$ cat src/rtl/riscpipe_pkg.sv
// Shared definitions for the fetch stage: NOP encoding, opcode field layout,
// legal opcode range and the fetch FSM state encoding.
package riscpipe_pkg;

    localparam logic [31:0] NOP_INSTR  = 32'h6800_0000;
    localparam logic [4:0]  OPCODE_MAX = 5'b10100;
    localparam int          OPC_MSB    = 31;
    localparam int          OPC_LSB    = 27;
    localparam int          IMM_BIT    = 26;
    localparam logic [31:0] PC_STEP    = 32'd4;

    typedef enum logic [1:0] {
        FS_REQ  = 2'd0,
        FS_HOLD = 2'd1,
        FS_DROP = 2'd2
    } fetch_state_e;

    function automatic logic [4:0] opcode_of(input logic [31:0] instr);
        return instr[OPC_MSB:OPC_LSB];
    endfunction

    function automatic logic op_illegal(input logic [31:0] instr);
        return opcode_of(instr) > OPCODE_MAX;
    endfunction

    // Byte address forced to a word boundary; all 32 bits are consumed.
    function automatic logic [31:0] word_align(input logic [31:0] addr);
        return addr & ~32'h3;
    endfunction

endpackage

$ cat src/rtl/if_of_reg.sv
// IF/OF pipeline register: flush > hold > load; a bubble is stored as NOP/pc 0.
// With FETCH_ILLEGAL_OP_EN defined, out-of-range opcodes are replaced by NOP and flagged.
module if_of_reg
    import riscpipe_pkg::*;
(
    input  logic        clk,
    input  logic        rst_n,
    input  logic        flush_i,
    input  logic        hold_i,
    input  logic        load_i,
    input  logic [31:0] pc_i,
    input  logic [31:0] instr_i,
    output logic        of_valid_o,
    output logic [31:0] of_pc_o,
    output logic [31:0] of_instr_o,
    output logic        of_illegal_o
);

    logic        valid_q, valid_d;
    logic [31:0] pc_q, pc_d;
    logic [31:0] instr_q, instr_d;
    logic        ill_q, ill_d;

    always_comb begin
        valid_d = valid_q;
        pc_d    = pc_q;
        instr_d = instr_q;
        ill_d   = ill_q;
        if (flush_i || (!hold_i && !load_i)) begin
            valid_d = 1'b0;
            pc_d    = 32'h0;
            instr_d = NOP_INSTR;
            ill_d   = 1'b0;
        end else if (!hold_i) begin
            valid_d = 1'b1;
            pc_d    = pc_i;
`ifdef FETCH_ILLEGAL_OP_EN
            // Keep the slot valid so the illegal op can trap at its own pc.
            if (op_illegal(instr_i)) begin
                instr_d = NOP_INSTR;
                ill_d   = 1'b1;
            end else begin
                instr_d = instr_i;
                ill_d   = 1'b0;
            end
`else
            instr_d = instr_i;
            ill_d   = 1'b0;
`endif
        end
    end

    always_ff @(posedge clk) begin
        if (!rst_n) begin
            valid_q <= 1'b0;
            pc_q    <= 32'h0;
            instr_q <= NOP_INSTR;
            ill_q   <= 1'b0;
        end else begin
            valid_q <= valid_d;
            pc_q    <= pc_d;
            instr_q <= instr_d;
            ill_q   <= ill_d;
        end
    end

    assign of_valid_o   = valid_q;
    assign of_pc_o      = pc_q;
    assign of_instr_o   = instr_q;
    assign of_illegal_o = ill_q;

endmodule

$ cat src/rtl/fetch_stage.sv
// Instruction fetch: request FSM (REQ/HOLD/DROP), one-entry stall buffer, IF/OF register.
// Optional illegal-opcode squashing via FETCH_ILLEGAL_OP_EN (handled in if_of_reg).
module fetch_stage
    import riscpipe_pkg::*;
#(
    parameter logic [31:0] RESET_PC = 32'h0000_0000
) (
    input  logic        clk,
    input  logic        rst_n,
    output logic        imem_req,
    output logic [31:0] imem_addr,
    input  logic        imem_ack,
    input  logic [31:0] imem_rdata,
    input  logic        branch_taken,
    input  logic [31:0] branch_pc,
    input  logic        stall,
    output logic        of_valid,
    output logic [31:0] of_pc,
    output logic [31:0] of_instr,
    output logic [4:0]  of_opcode,
    output logic        of_imm,
    output logic        of_illegal
);

    fetch_state_e state_q;
    logic [31:0]  pc_q;
    logic [31:0]  redir_q;
    logic [31:0]  hb_pc_q;
    logic [31:0]  hb_instr_q;
    logic [31:0]  br_tgt;

    logic         ifof_load;
    logic [31:0]  ifof_pc;
    logic [31:0]  ifof_instr;

    assign br_tgt    = word_align(branch_pc);
    // pc_q stays on the old address through DROP so the in-flight request remains stable.
    assign imem_req  = rst_n && (state_q != FS_HOLD);
    assign imem_addr = pc_q;

    always_comb begin
        ifof_load  = 1'b0;
        ifof_pc    = pc_q;
        ifof_instr = imem_rdata;
        case (state_q)
            FS_REQ:  ifof_load = imem_ack;
            FS_HOLD: begin
                ifof_load  = 1'b1;
                ifof_pc    = hb_pc_q;
                ifof_instr = hb_instr_q;
            end
            default: ifof_load = 1'b0;
        endcase
    end

    always_ff @(posedge clk) begin
        if (!rst_n) begin
            state_q    <= FS_REQ;
            pc_q       <= RESET_PC;
            redir_q    <= 32'h0;
            hb_pc_q    <= 32'h0;
            hb_instr_q <= 32'h0;
        end else begin
            case (state_q)
                FS_REQ: begin
                    if (branch_taken) begin
                        if (imem_ack) begin
                            pc_q <= br_tgt;
                        end else begin
                            redir_q <= br_tgt;
                            state_q <= FS_DROP;
                        end
                    end else if (imem_ack) begin
                        pc_q <= pc_q + PC_STEP;
                        if (stall) begin
                            hb_pc_q    <= pc_q;
                            hb_instr_q <= imem_rdata;
                            state_q    <= FS_HOLD;
                        end
                    end
                end
                FS_HOLD: begin
                    if (branch_taken) begin
                        pc_q    <= br_tgt;
                        state_q <= FS_REQ;
                    end else if (!stall) begin
                        state_q <= FS_REQ;
                    end
                end
                FS_DROP: begin
                    if (imem_ack) begin
                        pc_q    <= branch_taken ? br_tgt : redir_q;
                        state_q <= FS_REQ;
                    end else if (branch_taken) begin
                        redir_q <= br_tgt;
                    end
                end
                default: state_q <= FS_REQ;
            endcase
        end
    end

    if_of_reg u_if_of_reg (
        .clk          (clk),
        .rst_n        (rst_n),
        .flush_i      (branch_taken),
        .hold_i       (stall),
        .load_i       (ifof_load),
        .pc_i         (ifof_pc),
        .instr_i      (ifof_instr),
        .of_valid_o   (of_valid),
        .of_pc_o      (of_pc),
        .of_instr_o   (of_instr),
        .of_illegal_o (of_illegal)
    );

    assign of_opcode = of_instr[OPC_MSB:OPC_LSB];
    assign of_imm    = of_instr[IMM_BIT];

endmodule

$ cat config.mk
export PLATFORM = asap7
export DESIGN_NAME = fetch_stage
export DESIGN_NICKNAME = d
export VERILOG_FILES = /design/src/rtl/riscpipe_pkg.sv /design/src/rtl/if_of_reg.sv /design/src/rtl/fetch_stage.sv
export SDC_FILE = /design/constraint.sdc
export NUM_CORES = 1
export LEC_CHECK = 0
export BUFFER_PORTS_ARGS = -buffer_cell BUFx4_ASAP7_75t_R
export CAP_MARGIN = 30
export CORE_MARGIN = 1
export CORE_UTILIZATION = 40
export CORNER = BC
export CTS_BUF_LIST = BUFx4_ASAP7_75t_R BUFx8_ASAP7_75t_R
export DETAILED_ROUTE_END_ITERATION = 16
export REMOVE_ABC_BUFFERS = 1
export SETUP_SLACK_MARGIN = 50.0
export SLEW_MARGIN = 10
export SYNTH_ARGS = -nofsm -noshare
export SYNTH_HDL_FRONTEND = slang
export SYNTH_HIERARCHICAL = 1
export SYNTH_MINIMUM_KEEP_SIZE = 0
export SYNTH_SLANG_ARGS = --single-unit
$ cat constraint.sdc
# times in ps, capacitances in fF
create_clock -name clk -period 230 [get_ports clk]
set_clock_uncertainty 5 [all_clocks]
set_input_delay 11.5 -clock clk [delete_from_list [all_inputs] [get_ports clk]]
set_output_delay 11.5 -clock clk [all_outputs]
set_load 2 [all_outputs]
==> results of run 1 <==
## power by group
part / switching (mW) / leakage, nW / total, mW / internal [mW]
Clock: 0.497 / 3.69 / 0.911 / 0.414
Combinational: 0.347 / 121 / 0.797 / 0.450
Sequential: 0.0534 / 31.8 / 1.41 / 1.36
## sequential cells by signal (all words and copies together) (netlist names)
| signal | flops |
|---|---|
| hb_instr_q | 32 |
| hb_pc_q | 32 |
| imem_addr | 32 |
| redir_q | 32 |
| u_if_of_reg/of_instr_o | 32 |
| u_if_of_reg/of_pc_o | 32 |
| state_q | 2 |
| u_if_of_reg/of_valid_o | 1 |
## placed cells by master, fill, tap and decap left out, drive strengths merged
master and instances:
XOR2 1, INV 152, OA211 114, AO22 14, OAI22 2, AO21 62
DFFHQN 195, OR5 4, AOI211 1, OAI21 26, NAND2 120, NOR2 44
XNOR2 10, OR2 6, OR3 48, AND3 91, TIELO 1, AO222 1
BUF 553, AOI21 28, AOI22 2, OA21 106, AO32 7, AND2 77
AO221 13, AND5 1, NAND3 1, OR4 10
## path summary, 6_finish.rpt
| kind | from | end | cells after the start |
|---|---|---|---|
| setup / recovery | imem_addr[6]$_SDFFE_PN0P_ | imem_addr[16]$_SDFFE_PN0P_ | 6 |
| hold / removal | imem_ack | state_q[0]$_SDFFE_PN0P_ | 5 |
| setup reg to reg | imem_addr[6]$_SDFFE_PN0P_ | imem_addr[16]$_SDFFE_PN0P_ | 6 |
| hold reg to reg | redir_q[1]$_SDFFE_PN0P_ | redir_q[1]$_SDFFE_PN0P_ | 2 |
## final cells by class
| cell class | instances | area, um2 |
|---|---|---|
| Sequential cell | 195 | 56.9 |
| Clock buffer | 21 | 3.46 |
| Clock inverter | 11 | 0.962 |
| Timing Repair Buffer | 532 | 54.4 |
| Tap cell | 142 | 4.14 |
| Tie cell | 1 | 0.0437 |
| Fill cell | 1973 | 160 |
| Inverter | 141 | 6.53 |
| Multi-Input combinational cell | 789 | 84.8 |
## logic make-up after synthesis
| kind of cell | synth area share [%] |
|---|---|
| AO/OA/AOI/OAI | 27.4 |
| XOR/XNOR | 1.17 |
| buffers and inverters | 10.3 |
| flip-flops | 37.7 |
| other | 0.0290 |
| AND/OR/NAND/NOR | 23.5 |
## stage by stage
stage / hold WS, ps / setup TNS [ps] / setup WS [ps] / area [um2] / util, %
5_1_grt: 0.449 / -34.6 / -5.35 / 211 / 56.8
6_report: 4.05 / -14.6 / -2.94 / 211 / 56.8
4_1_cts: 0.383 / 0 / 0.158 / 202 / 54.3
2_1_floorplan: 6.21 / -37121 / -273 / 142 / -
3_3_place_gp: 35.2 / -60.9 / -11.0 / 171 / 46.0
3_5_place_dp: 35.2 / -90.9 / -13.5 / 171 / 46.0
## layer usage
layer | GRT usage (%) | up-vias | share of wire (%)
M2 | 25.8 | 6982 | 39
M6 | 0 | 0 | 0
M4 | 2.35 | 106 | 8.5
M7 | 0 | - | 0
M1 | - | 5075 | -
M3 | 22.3 | 756 | 50
M5 | 2.06 | 0 | 2.1
## tightest hold or removal path: cells and delay by family
kind	cells	cell delay, ps
buf+inv	3	42
simple gates	2	28
## what timing repair did
item,CTS,global route
cloned,32,3
setup endpoints to repair,197,206
pin swaps,36,70
hold endpoints to repair,123,0
resized for setup,141,141
setup buffers,38,23
hold buffers,190,0
==> reports/qor.txt, run 1 <==
status -> finished, violations left
failing checks -> negative setup slack
routability cong. -> 0.581
CP max stage cell -> OR4x2
PwrDens -> 14800 mW/mm2
die width -> 21.4 um
total clock sinks -> 195
crit-path cells -> OR5x1 -> OR4x2 -> OR3x2 -> OA211x2 -> OR3x1 -> OA211x2
worst path bufs/invs -> 0
Initial Util -> 40.6%
Tot Pwr -> 3.12 mW
crit end category -> flop
CP arrival -> 287 ps
Worst EP required -> 284 ps
VDD IR max -> 5930 uV
drt total wl -> 4170 um
vias in the first global route -> 11700
Clock Latency Late Sink -> 62 ps
most common cell in the netlist -> DFFHQNx1
Ports -> 174
M2 WL -> 1630 um
max frequency -> 4.29 GHz
Lkg Pwr -> 156 nW
Crit path max-delay family -> simple AND/OR/NAND/NOR gates
top post-synthesis cells by area -> DFFHQNx1, OA211x2, OA21x2
synth unique cells -> 32
die area -> 459 um2
Slew headroom -> 57.7%
global route overflow -> 0
Avg Inst Size Synth -> 0.121 um2
post-route insts no fill -> 1832
DP HPWL -> 2530 um
Clk pin slew, worst setup/hold paths -> 16 ps
PortBufs -> 170
crit path kind -> flop to flop
share of synthesized flip-flops with an asynchronous set or reset -> 0%
first-pass iteration count of the detailed router -> 4
area grow syn2layout -> 40.0%
max incr delay on CP -> 39 ps
synth warn -> 33
Syn Inst Count -> 1243
DR DRC count -> 0
drt wl/cell -> 2.27 um
Worst-Margin Slew -> 135 ps
Worst setup SP type -> flop
M4 wire len -> 353 um
Cell Area, Synth -> 151 um2
Worst Path Max Fanout -> 6
# Max-Cap Violations -> 0
PnR worst setup slack -> -2.94 ps
post-route ant nets -> 0
H-tree levels -> 4
synthesized flop and latch total -> 195
Critical Path Most Common Cell -> OA211x2
Final #Nets -> 1746
Final Cycle Share -> 101%
most frequent cells after synthesis -> DFFHQNx1, INVx1, NAND2x1, OA211x2, OA21x2
Core Footprint -> 372 um2
M3 wire length -> 2090 um
Finish-stage setup viols -> 8
num rows -> 71
largest net degree at the start of global routing -> 63
n_diodes -> 0
dpl cells -> 1514
Inserted Clock Buffers -> 17
min cycle time layout -> 233 ps
fraction of layout cells with a size suffix above 1 -> 59.4%
Global Route Usage Sum -> 10.8%
DR iter-0 viols -> 238
top_reg_cell synth -> DFFHQNx1
Yosys top cell by area -> DFFHQNx1
hold crit path type -> input port to flop
TritonCTS clock tree -> built
Final Max Slew Viols -> 0
Vias -> 12900
Hold Fails Final Rpt -> 0
Chip Height -> 21.4 um
Worst R2R Setup Slack -> -3 ps
CTS root buffer -> BUFx4
register area share after synthesis -> 37.7%
post-synth top area share -> 37.7%
first-pass GRT wire length -> 6320 um
Via density -> 7.05
Max Root-Sink Buffers -> 2
RSZ-0062 raised after global routing -> yes
Power figures use the tool's default switching activity.
==> run 2, diff against run 1 <==
--- a/config.mk
+++ b/config.mk
@@ -7,2 +7,3 @@
 export LEC_CHECK = 0
+export ABC_CLOCK_PERIOD_IN_PS = 230
 export BUFFER_PORTS_ARGS = -buffer_cell BUFx4_ASAP7_75t_R
@@ -15,3 +16,3 @@
 export REMOVE_ABC_BUFFERS = 1
-export SETUP_SLACK_MARGIN = 50.0
+export SETUP_SLACK_MARGIN = 40.0
 export SLEW_MARGIN = 10
--- a/constraint.sdc
+++ b/constraint.sdc
@@ -5,2 +5,2 @@
 set_output_delay 11.5 -clock clk [all_outputs]
-set_load 2 [all_outputs]
+set_load 10 [all_outputs]
==> run 2 against run 1 <==
Effect of this change: the flow still finishes with violations (negative setup slack); hold slack worse by 0.42 ps; fmax increased by 0.58%; global-route usage fell by 0.40 points; sequential cell count is the same; via count fell by 0.67%; cell area is 1.1% lower; die area unchanged; worst setup slack improved by 1.3 ps; sequential share of layout area increased by 0.29 points; largest cell class unchanged; sequential power is essentially flat.
==> reports/qor.txt, run 2 (synthesis results as in run 1) <==
Final Cell Area -> 209 um2 (was 211 um2)
crit path kind -> flop to flop (unchanged)
max frequency -> 4.32 GHz (was 4.29 GHz)
CTS root buffer -> BUFx4 (unchanged)
Global Route Usage Sum -> 10.4% (was 10.8%)
status -> finished, violations left (unchanged)
hold crit path type -> input port to flop (unchanged)
M2 WL -> 1620 um (was 1630 um)
VDD IR max -> 5220 uV (was 5930 uV)
largest net degree at the start of global routing -> 63 (unchanged)
reg2reg start -> imem_addr[2]$_SDFFE_PN0P_ (was imem_addr[6]$_SDFFE_PN0P_)
H-tree levels -> 4 (unchanged)
Lkg Pwr -> 154 nW (was 156 nW)
reg-to-reg endpoint -> imem_addr[16]$_SDFFE_PN0P_ (unchanged)
TritonCTS clock tree -> built (unchanged)
r2r worst-path depth -> 6 (unchanged)
Filler cells -> 1974 (was 1973)
Sum Neg Setup Slack -> -2.40 ps (was -14.6 ps)
DP HPWL -> 2520 um (was 2530 um)
CP endpoint -> imem_addr[16]$_SDFFE_PN0P_ (unchanged)
Min Hold Slack -> 3.63 ps (was 4.05 ps)
Worst EP required -> 284 ps (about the same)
max layer used -> M5 (unchanged)
# Max-Cap Violations -> 0 (unchanged)
total clock sinks -> 195 (unchanged)
die area -> 459 um2 (unchanged)
first-pass GRT wire length -> 6130 um (was 6320 um)
Finish-stage setup viols -> 2 (was 8)
fraction of layout cells with a size suffix above 1 -> 56.7% (was 59.4%)
Hold Fails Final Rpt -> 0 (unchanged)
num rows -> 71 (unchanged)
failing checks -> negative setup slack (unchanged)
Chip Height -> 21.4 um (unchanged)
Clk pin slew, worst setup/hold paths -> 16 ps (about the same)
Final Max Slew Viols -> 0 (unchanged)
DR DRC count -> 0 (unchanged)
Clock Latency Late Sink -> 61 ps (was 62 ps)
routability cong. -> 0.575 (was 0.581)
vias in the first global route -> 11700 (about the same)
min cycle time layout -> 232 ps (was 233 ps)
Initial Util -> 40.6% (unchanged)
Max Root-Sink Buffers -> 2 (unchanged)
dpl ws -> -13.7 ps (was -13.5 ps)
first-pass iteration count of the detailed router -> 4 (unchanged)
DR iter-0 viols -> 215 (was 238)
Worst R2R Setup Slack -> -2 ps (was -3 ps)
Ports -> 174 (unchanged)
Final Cycle Share -> 101% (about the same)
Inserted Clock Buffers -> 17 (unchanged)
M4 wire len -> 309 um (was 353 um)
placed cell areas -> 171 um2 (about the same)
M3 wire length -> 2060 um (was 2090 um)
PwrDens -> 15200 mW/mm2 (was 14800 mW/mm2)
die width -> 21.4 um (unchanged)
Slew headroom -> 58.2% (was 57.7%)
Core Footprint -> 372 um2 (unchanged)
crit end category -> flop (unchanged)
drt total wl -> 4090 um (was 4170 um)
global route overflow -> 0 (unchanged)
worst setup path startpoint -> imem_addr[2]$_SDFFE_PN0P_ (was imem_addr[6]$_SDFFE_PN0P_)
Worst setup SP type -> flop (unchanged)
Tot Pwr -> 3.17 mW (was 3.12 mW)
Worst Path Max Fanout -> 6 (unchanged)
PnR worst setup slack -> -1.59 ps (was -2.94 ps)
Worst-Margin Slew -> 134 ps (was 135 ps)
Vias -> 12800 (was 12900)
Via density -> 7.04 (was 7.05)
RSZ-0062 raised after global routing -> yes (unchanged)
most frequent cells in the layout -> DFFHQNx1, BUFx2, BUFx4, INVx1, OA211x2 (unchanged)
CP arrival -> 286 ps (was 287 ps)
commonest non-fill, non-tap cell in the layout -> DFFHQNx1 (unchanged)
drt wl/cell -> 2.24 um (was 2.27 um)
area grow syn2layout -> 38.4% (was 40.0%)
PortBufs -> 170 (unchanged)
Final #Nets -> 1739 (was 1746)
n_diodes -> 0 (unchanged)
post-route ant nets -> 0 (unchanged)
[run 2: cell count changes in the layout (fill, tap and decap cells not counted), moves of 11 or more]
cell	change
NAND2x2	-26
BUFx4f	+11
NAND2x1	+26
INVx1	+17
INVx2	-14
BUFx4	-13
[run 2: cell type report]
| type | count | area [um2] | share of cell area, % |
|---|---|---|---|
| multi-input combinational | 788 | 83.2 | 39.8 |
| sequential | 195 | 56.9 | 27.2 |
| timing repair buffer | 526 | 54.1 | 25.9 |
| inverter | 141 | 6.25 | 2.99 |
| tap | 142 | 4.14 | 1.98 |
| clock buffer | 20 | 3.43 | 1.64 |
| clock inverter | 11 | 0.962 | 0.461 |
| tie | 1 | 0.0437 | 0.0209 |
[run 2: worst min-delay path by stage]
stage                        from  slack (ps)  cells after the start                         end
detailed placement  imem_rdata[7]          35                      2  hb_instr_q[7]$_SDFFE_PN0P_
global route             imem_ack         0.4                      5     state_q[0]$_SDFFE_PN0P_
finish                   imem_ack           4                      5     state_q[0]$_SDFFE_PN0P_
CTS                      imem_ack         0.7                      5     state_q[0]$_SDFFE_PN0P_
global placement     branch_pc[8]          35                      2     redir_q[8]$_SDFFE_PN0P_
floorplan                   rst_n           6                      2   imem_addr[5]$_SDFFE_PN0P_
[run 2: where the power goes]
part           internal, mW  leakage, nW  switching [mW]
Sequential             1.36         31.7          0.0506
Clock                 0.413         3.69           0.492
Combinational         0.441          118           0.415
Total                  2.21          154           0.958
[run 2: worst max-delay path: stages (launching register included)]
cell      delay, ps
DFFHQNx1         38
OR5x1            37
OR4x2            39
OR3x2            34
OA211x2          29
OR3x1            21
OA211x2          25
[run 2: through the flow]
| step | utilization (%) | std cells |
|---|---|---|
| 3_3_place_gp | 46.1 | 1515 |
| 6_report | 56.2 | 1824 |
| 5_1_grt | 56.2 | 1824 |
| 2_1_floorplan | - | 1125 |
| 4_1_cts | 53.9 | 1791 |
| 3_5_place_dp | 46.1 | 1515 |
[run 2: per-layer routing]
metal | GRT usage (%) | vias to the layer above
M7 | 0 | -
M6 | 0 | 0
M5 | 2.30 | 0
M4 | 2.05 | 121
M3 | 21.3 | 715
M2 | 24.9 | 6937
M1 | - | 5059
[run 2: repair_timing]
action / 4_1_cts / 5_1_grt
pin swaps: 58 / 101
setup buffers: 30 / 24
resized for setup: 136 / 104
hold buffers: 190 / 0
endpoints found under the hold margin: 123 / 0
setup endpoints to repair: 190 / 192
gates cloned: 25 / 9
==> run 3, diff against run 2 <==
Settings changed: PLACE_DENSITY_LB_ADDON from default to 0.25.
==> run 3 against run 2 <==
Effect of this change: the flow now finishes without violations; critical endpoint is now imem_addr[19]$_SDFFE_PN0P_; cell area fell by 0.78%; global-route usage down 0.14 points; hold slack better by 1.5 ps; total power is 1.0% higher; largest power group unchanged; sequential power about the same; core utilization decreased by 0.44 points.
==> reports/qor.txt, run 3 (synthesis results as in run 1) <==
status -> completed (was finished, violations left)
Filler cells -> 1959 (was 1974)
Worst setup SP type -> flop (unchanged)
Worst EP required -> 276 ps (was 284 ps)
Multi-input gate area -> 81.7 um2 (was 83.2 um2)
Worst Path Max Fanout -> 6 (unchanged)
CP max stage cell -> DFFHQNx1 (was OR4x2)
post-route insts no fill -> 1820 (was 1824)
crit path kind -> flop to flop (unchanged)
post-route ant nets -> 0 (unchanged)
RSZ-0062 raised after global routing -> yes (unchanged)
# Max-Cap Violations -> 0 (unchanged)
fraction of layout cells with a size suffix above 1 -> 55.2% (was 56.7%)
Via density -> 7.14 (was 7.04)
Global Route Usage Sum -> 10.3% (was 10.4%)
Final Cycle Share -> 99.2% (was 101%)
Clock Latency Late Sink -> 63 ps (was 61 ps)
Core Footprint -> 372 um2 (unchanged)
TritonCTS clock tree -> built (unchanged)
routability cong. -> 0.598 (was 0.575)
Finish-stage setup viols -> 0 (was 2)
first-pass iteration count of the detailed router -> 4 (unchanged)
die width -> 21.4 um (unchanged)
max incr delay on CP -> 39 ps (about the same)
Reg area -> 56.9 um2 (about the same)
PwrDens -> 15400 mW/mm2 (was 15200 mW/mm2)
DR iter-0 viols -> 250 (was 215)
H-tree levels -> 4 (unchanged)
Slew headroom -> 68.7% (was 58.2%)
global route overflow -> 0 (unchanged)
max frequency -> 4.38 GHz (was 4.32 GHz)
Worst-Margin Slew -> 100 ps (was 134 ps)
Final #Nets -> 1734 (was 1739)
Clk pin slew, worst setup/hold paths -> 18 ps (was 16 ps)
Tot Pwr -> 3.20 mW (was 3.17 mW)
dpl cells -> 1512 (was 1515)
n_diodes -> 0 (unchanged)
num rows -> 71 (unchanged)
CP arrival -> 275 ps (was 286 ps)
Inserted Clock Buffers -> 17 (unchanged)
Hold Fails Final Rpt -> 0 (unchanged)
Vias -> 13000 (was 12800)
area grow syn2layout -> 37.3% (was 38.4%)
hold crit path type -> input port to flop (unchanged)
drt wl/cell -> 2.30 um (was 2.24 um)
DR DRC count -> 0 (unchanged)
Lkg Pwr -> 151 nW (was 154 nW)
total clock sinks -> 195 (unchanged)
PortBufs -> 170 (unchanged)
Chip Height -> 21.4 um (unchanged)
first-pass GRT wire length -> 6090 um (was 6130 um)
die area -> 459 um2 (unchanged)
largest net degree at the start of global routing -> 66 (was 63)
crit-path cells -> OR5x1 -> OR4x2 -> OR3x2 -> BUFx3 -> NAND3x1 -> AND3x1 -> OA211x2 (was OR5x1 -> OR4x2 -> OR3x2 -> OA211x2 -> OR3x1 -> OA211x2)
most frequent cells in the layout -> BUFx2, DFFHQNx1, BUFx4, INVx1, OA211x2 (was DFFHQNx1, BUFx2, BUFx4, INVx1, OA211x2)
VDD IR max -> 6440 uV (was 5220 uV)
CTS root buffer -> BUFx4 (unchanged)
min cycle time layout -> 228 ps (was 232 ps)
vias in the first global route -> 11600 (was 11700)
crit end category -> flop (unchanged)
drt total wl -> 4180 um (was 4090 um)
Max Root-Sink Buffers -> 2 (unchanged)
Final Max Slew Viols -> 0 (unchanged)
DP HPWL -> 2490 um (was 2520 um)
Ports -> 174 (unchanged)
Final Util -> 55.8% (was 56.2%)
Initial Util -> 40.6% (unchanged)
[run 3: cell type report]
cell class	count	area share (%)
Multi-Input combinational cell	788	39.4
Clock buffer	23	1.87
Inverter	141	3.03
Clock inverter	9	0.506
Tap cell	142	2.00
Sequential cell	195	27.4
Timing Repair Buffer	521	25.7
Tie cell	1	0.0211
[run 3: per-layer routing]
| metal | global-route usage (%) | routed length [um] | share of wire [%] |
|---|---|---|---|
| M2 | 24.4 | 1680 | 40 |
| M3 | 20.7 | 2030 | 49 |
| M4 | 2.57 | 363 | 8.7 |
| M5 | 2.38 | 99 | 2.4 |
| M6 | 0 | 0 | 0 |
| M7 | 0 | 0 | 0 |
[run 3: final timing paths]
check	start	endpoint	slack (ps)	depth (start not counted)
setup / recovery	imem_addr[5]$_SDFFE_PN0P_	imem_addr[19]$_SDFFE_PN0P_	2	7
hold / removal	branch_pc[8]	redir_q[8]$_SDFFE_PN0P_	5	5
setup reg to reg	imem_addr[5]$_SDFFE_PN0P_	imem_addr[19]$_SDFFE_PN0P_	2	7
hold reg to reg	redir_q[1]$_SDFFE_PN0P_	redir_q[1]$_SDFFE_PN0P_	39	2
[run 3: where the power goes]
group / internal, mW / leakage, nW / switching (mW)
clock network: 0.460 / 4.00 / 0.494
registers: 1.36 / 31.8 / 0.0478
logic: 0.431 / 115 / 0.410
total: 2.25 / 151 / 0.953
[run 3: metrics by stage]
step / setup slack [ps] / hold slack, ps / TNS [ps] / area [um2]
after CTS: 2.30 / 2.06 / 0 / 200
after floorplan: -273 / 6.21 / -37137 / 142
after detailed placement: -12.1 / 35.1 / -75.4 / 171
after global routing: 0.237 / 1.05 / 0 / 207
after global placement: -8.30 / 35.1 / -39.0 / 171
final: 1.92 / 5.10 / 0 / 207
[run 3: repair_timing]
| item | CTS | global route |
|---|---|---|
| hold endpoints to repair | 129 | 0 |
| hold buffers | 191 | 0 |
| pin swaps | 45 | 53 |
| gates resized for setup | 126 | 101 |
| cloned | 19 | 19 |
| setup endpoints to repair | 149 | 184 |
| setup buffers | 31 | 16 |
[run 3: worst max-delay path: cells and delay by family, from the launching register on]
family	cells	cell delay, ps
compound gates	1	19
simple gates	5	135
buf+inv	1	18
flops	1	39
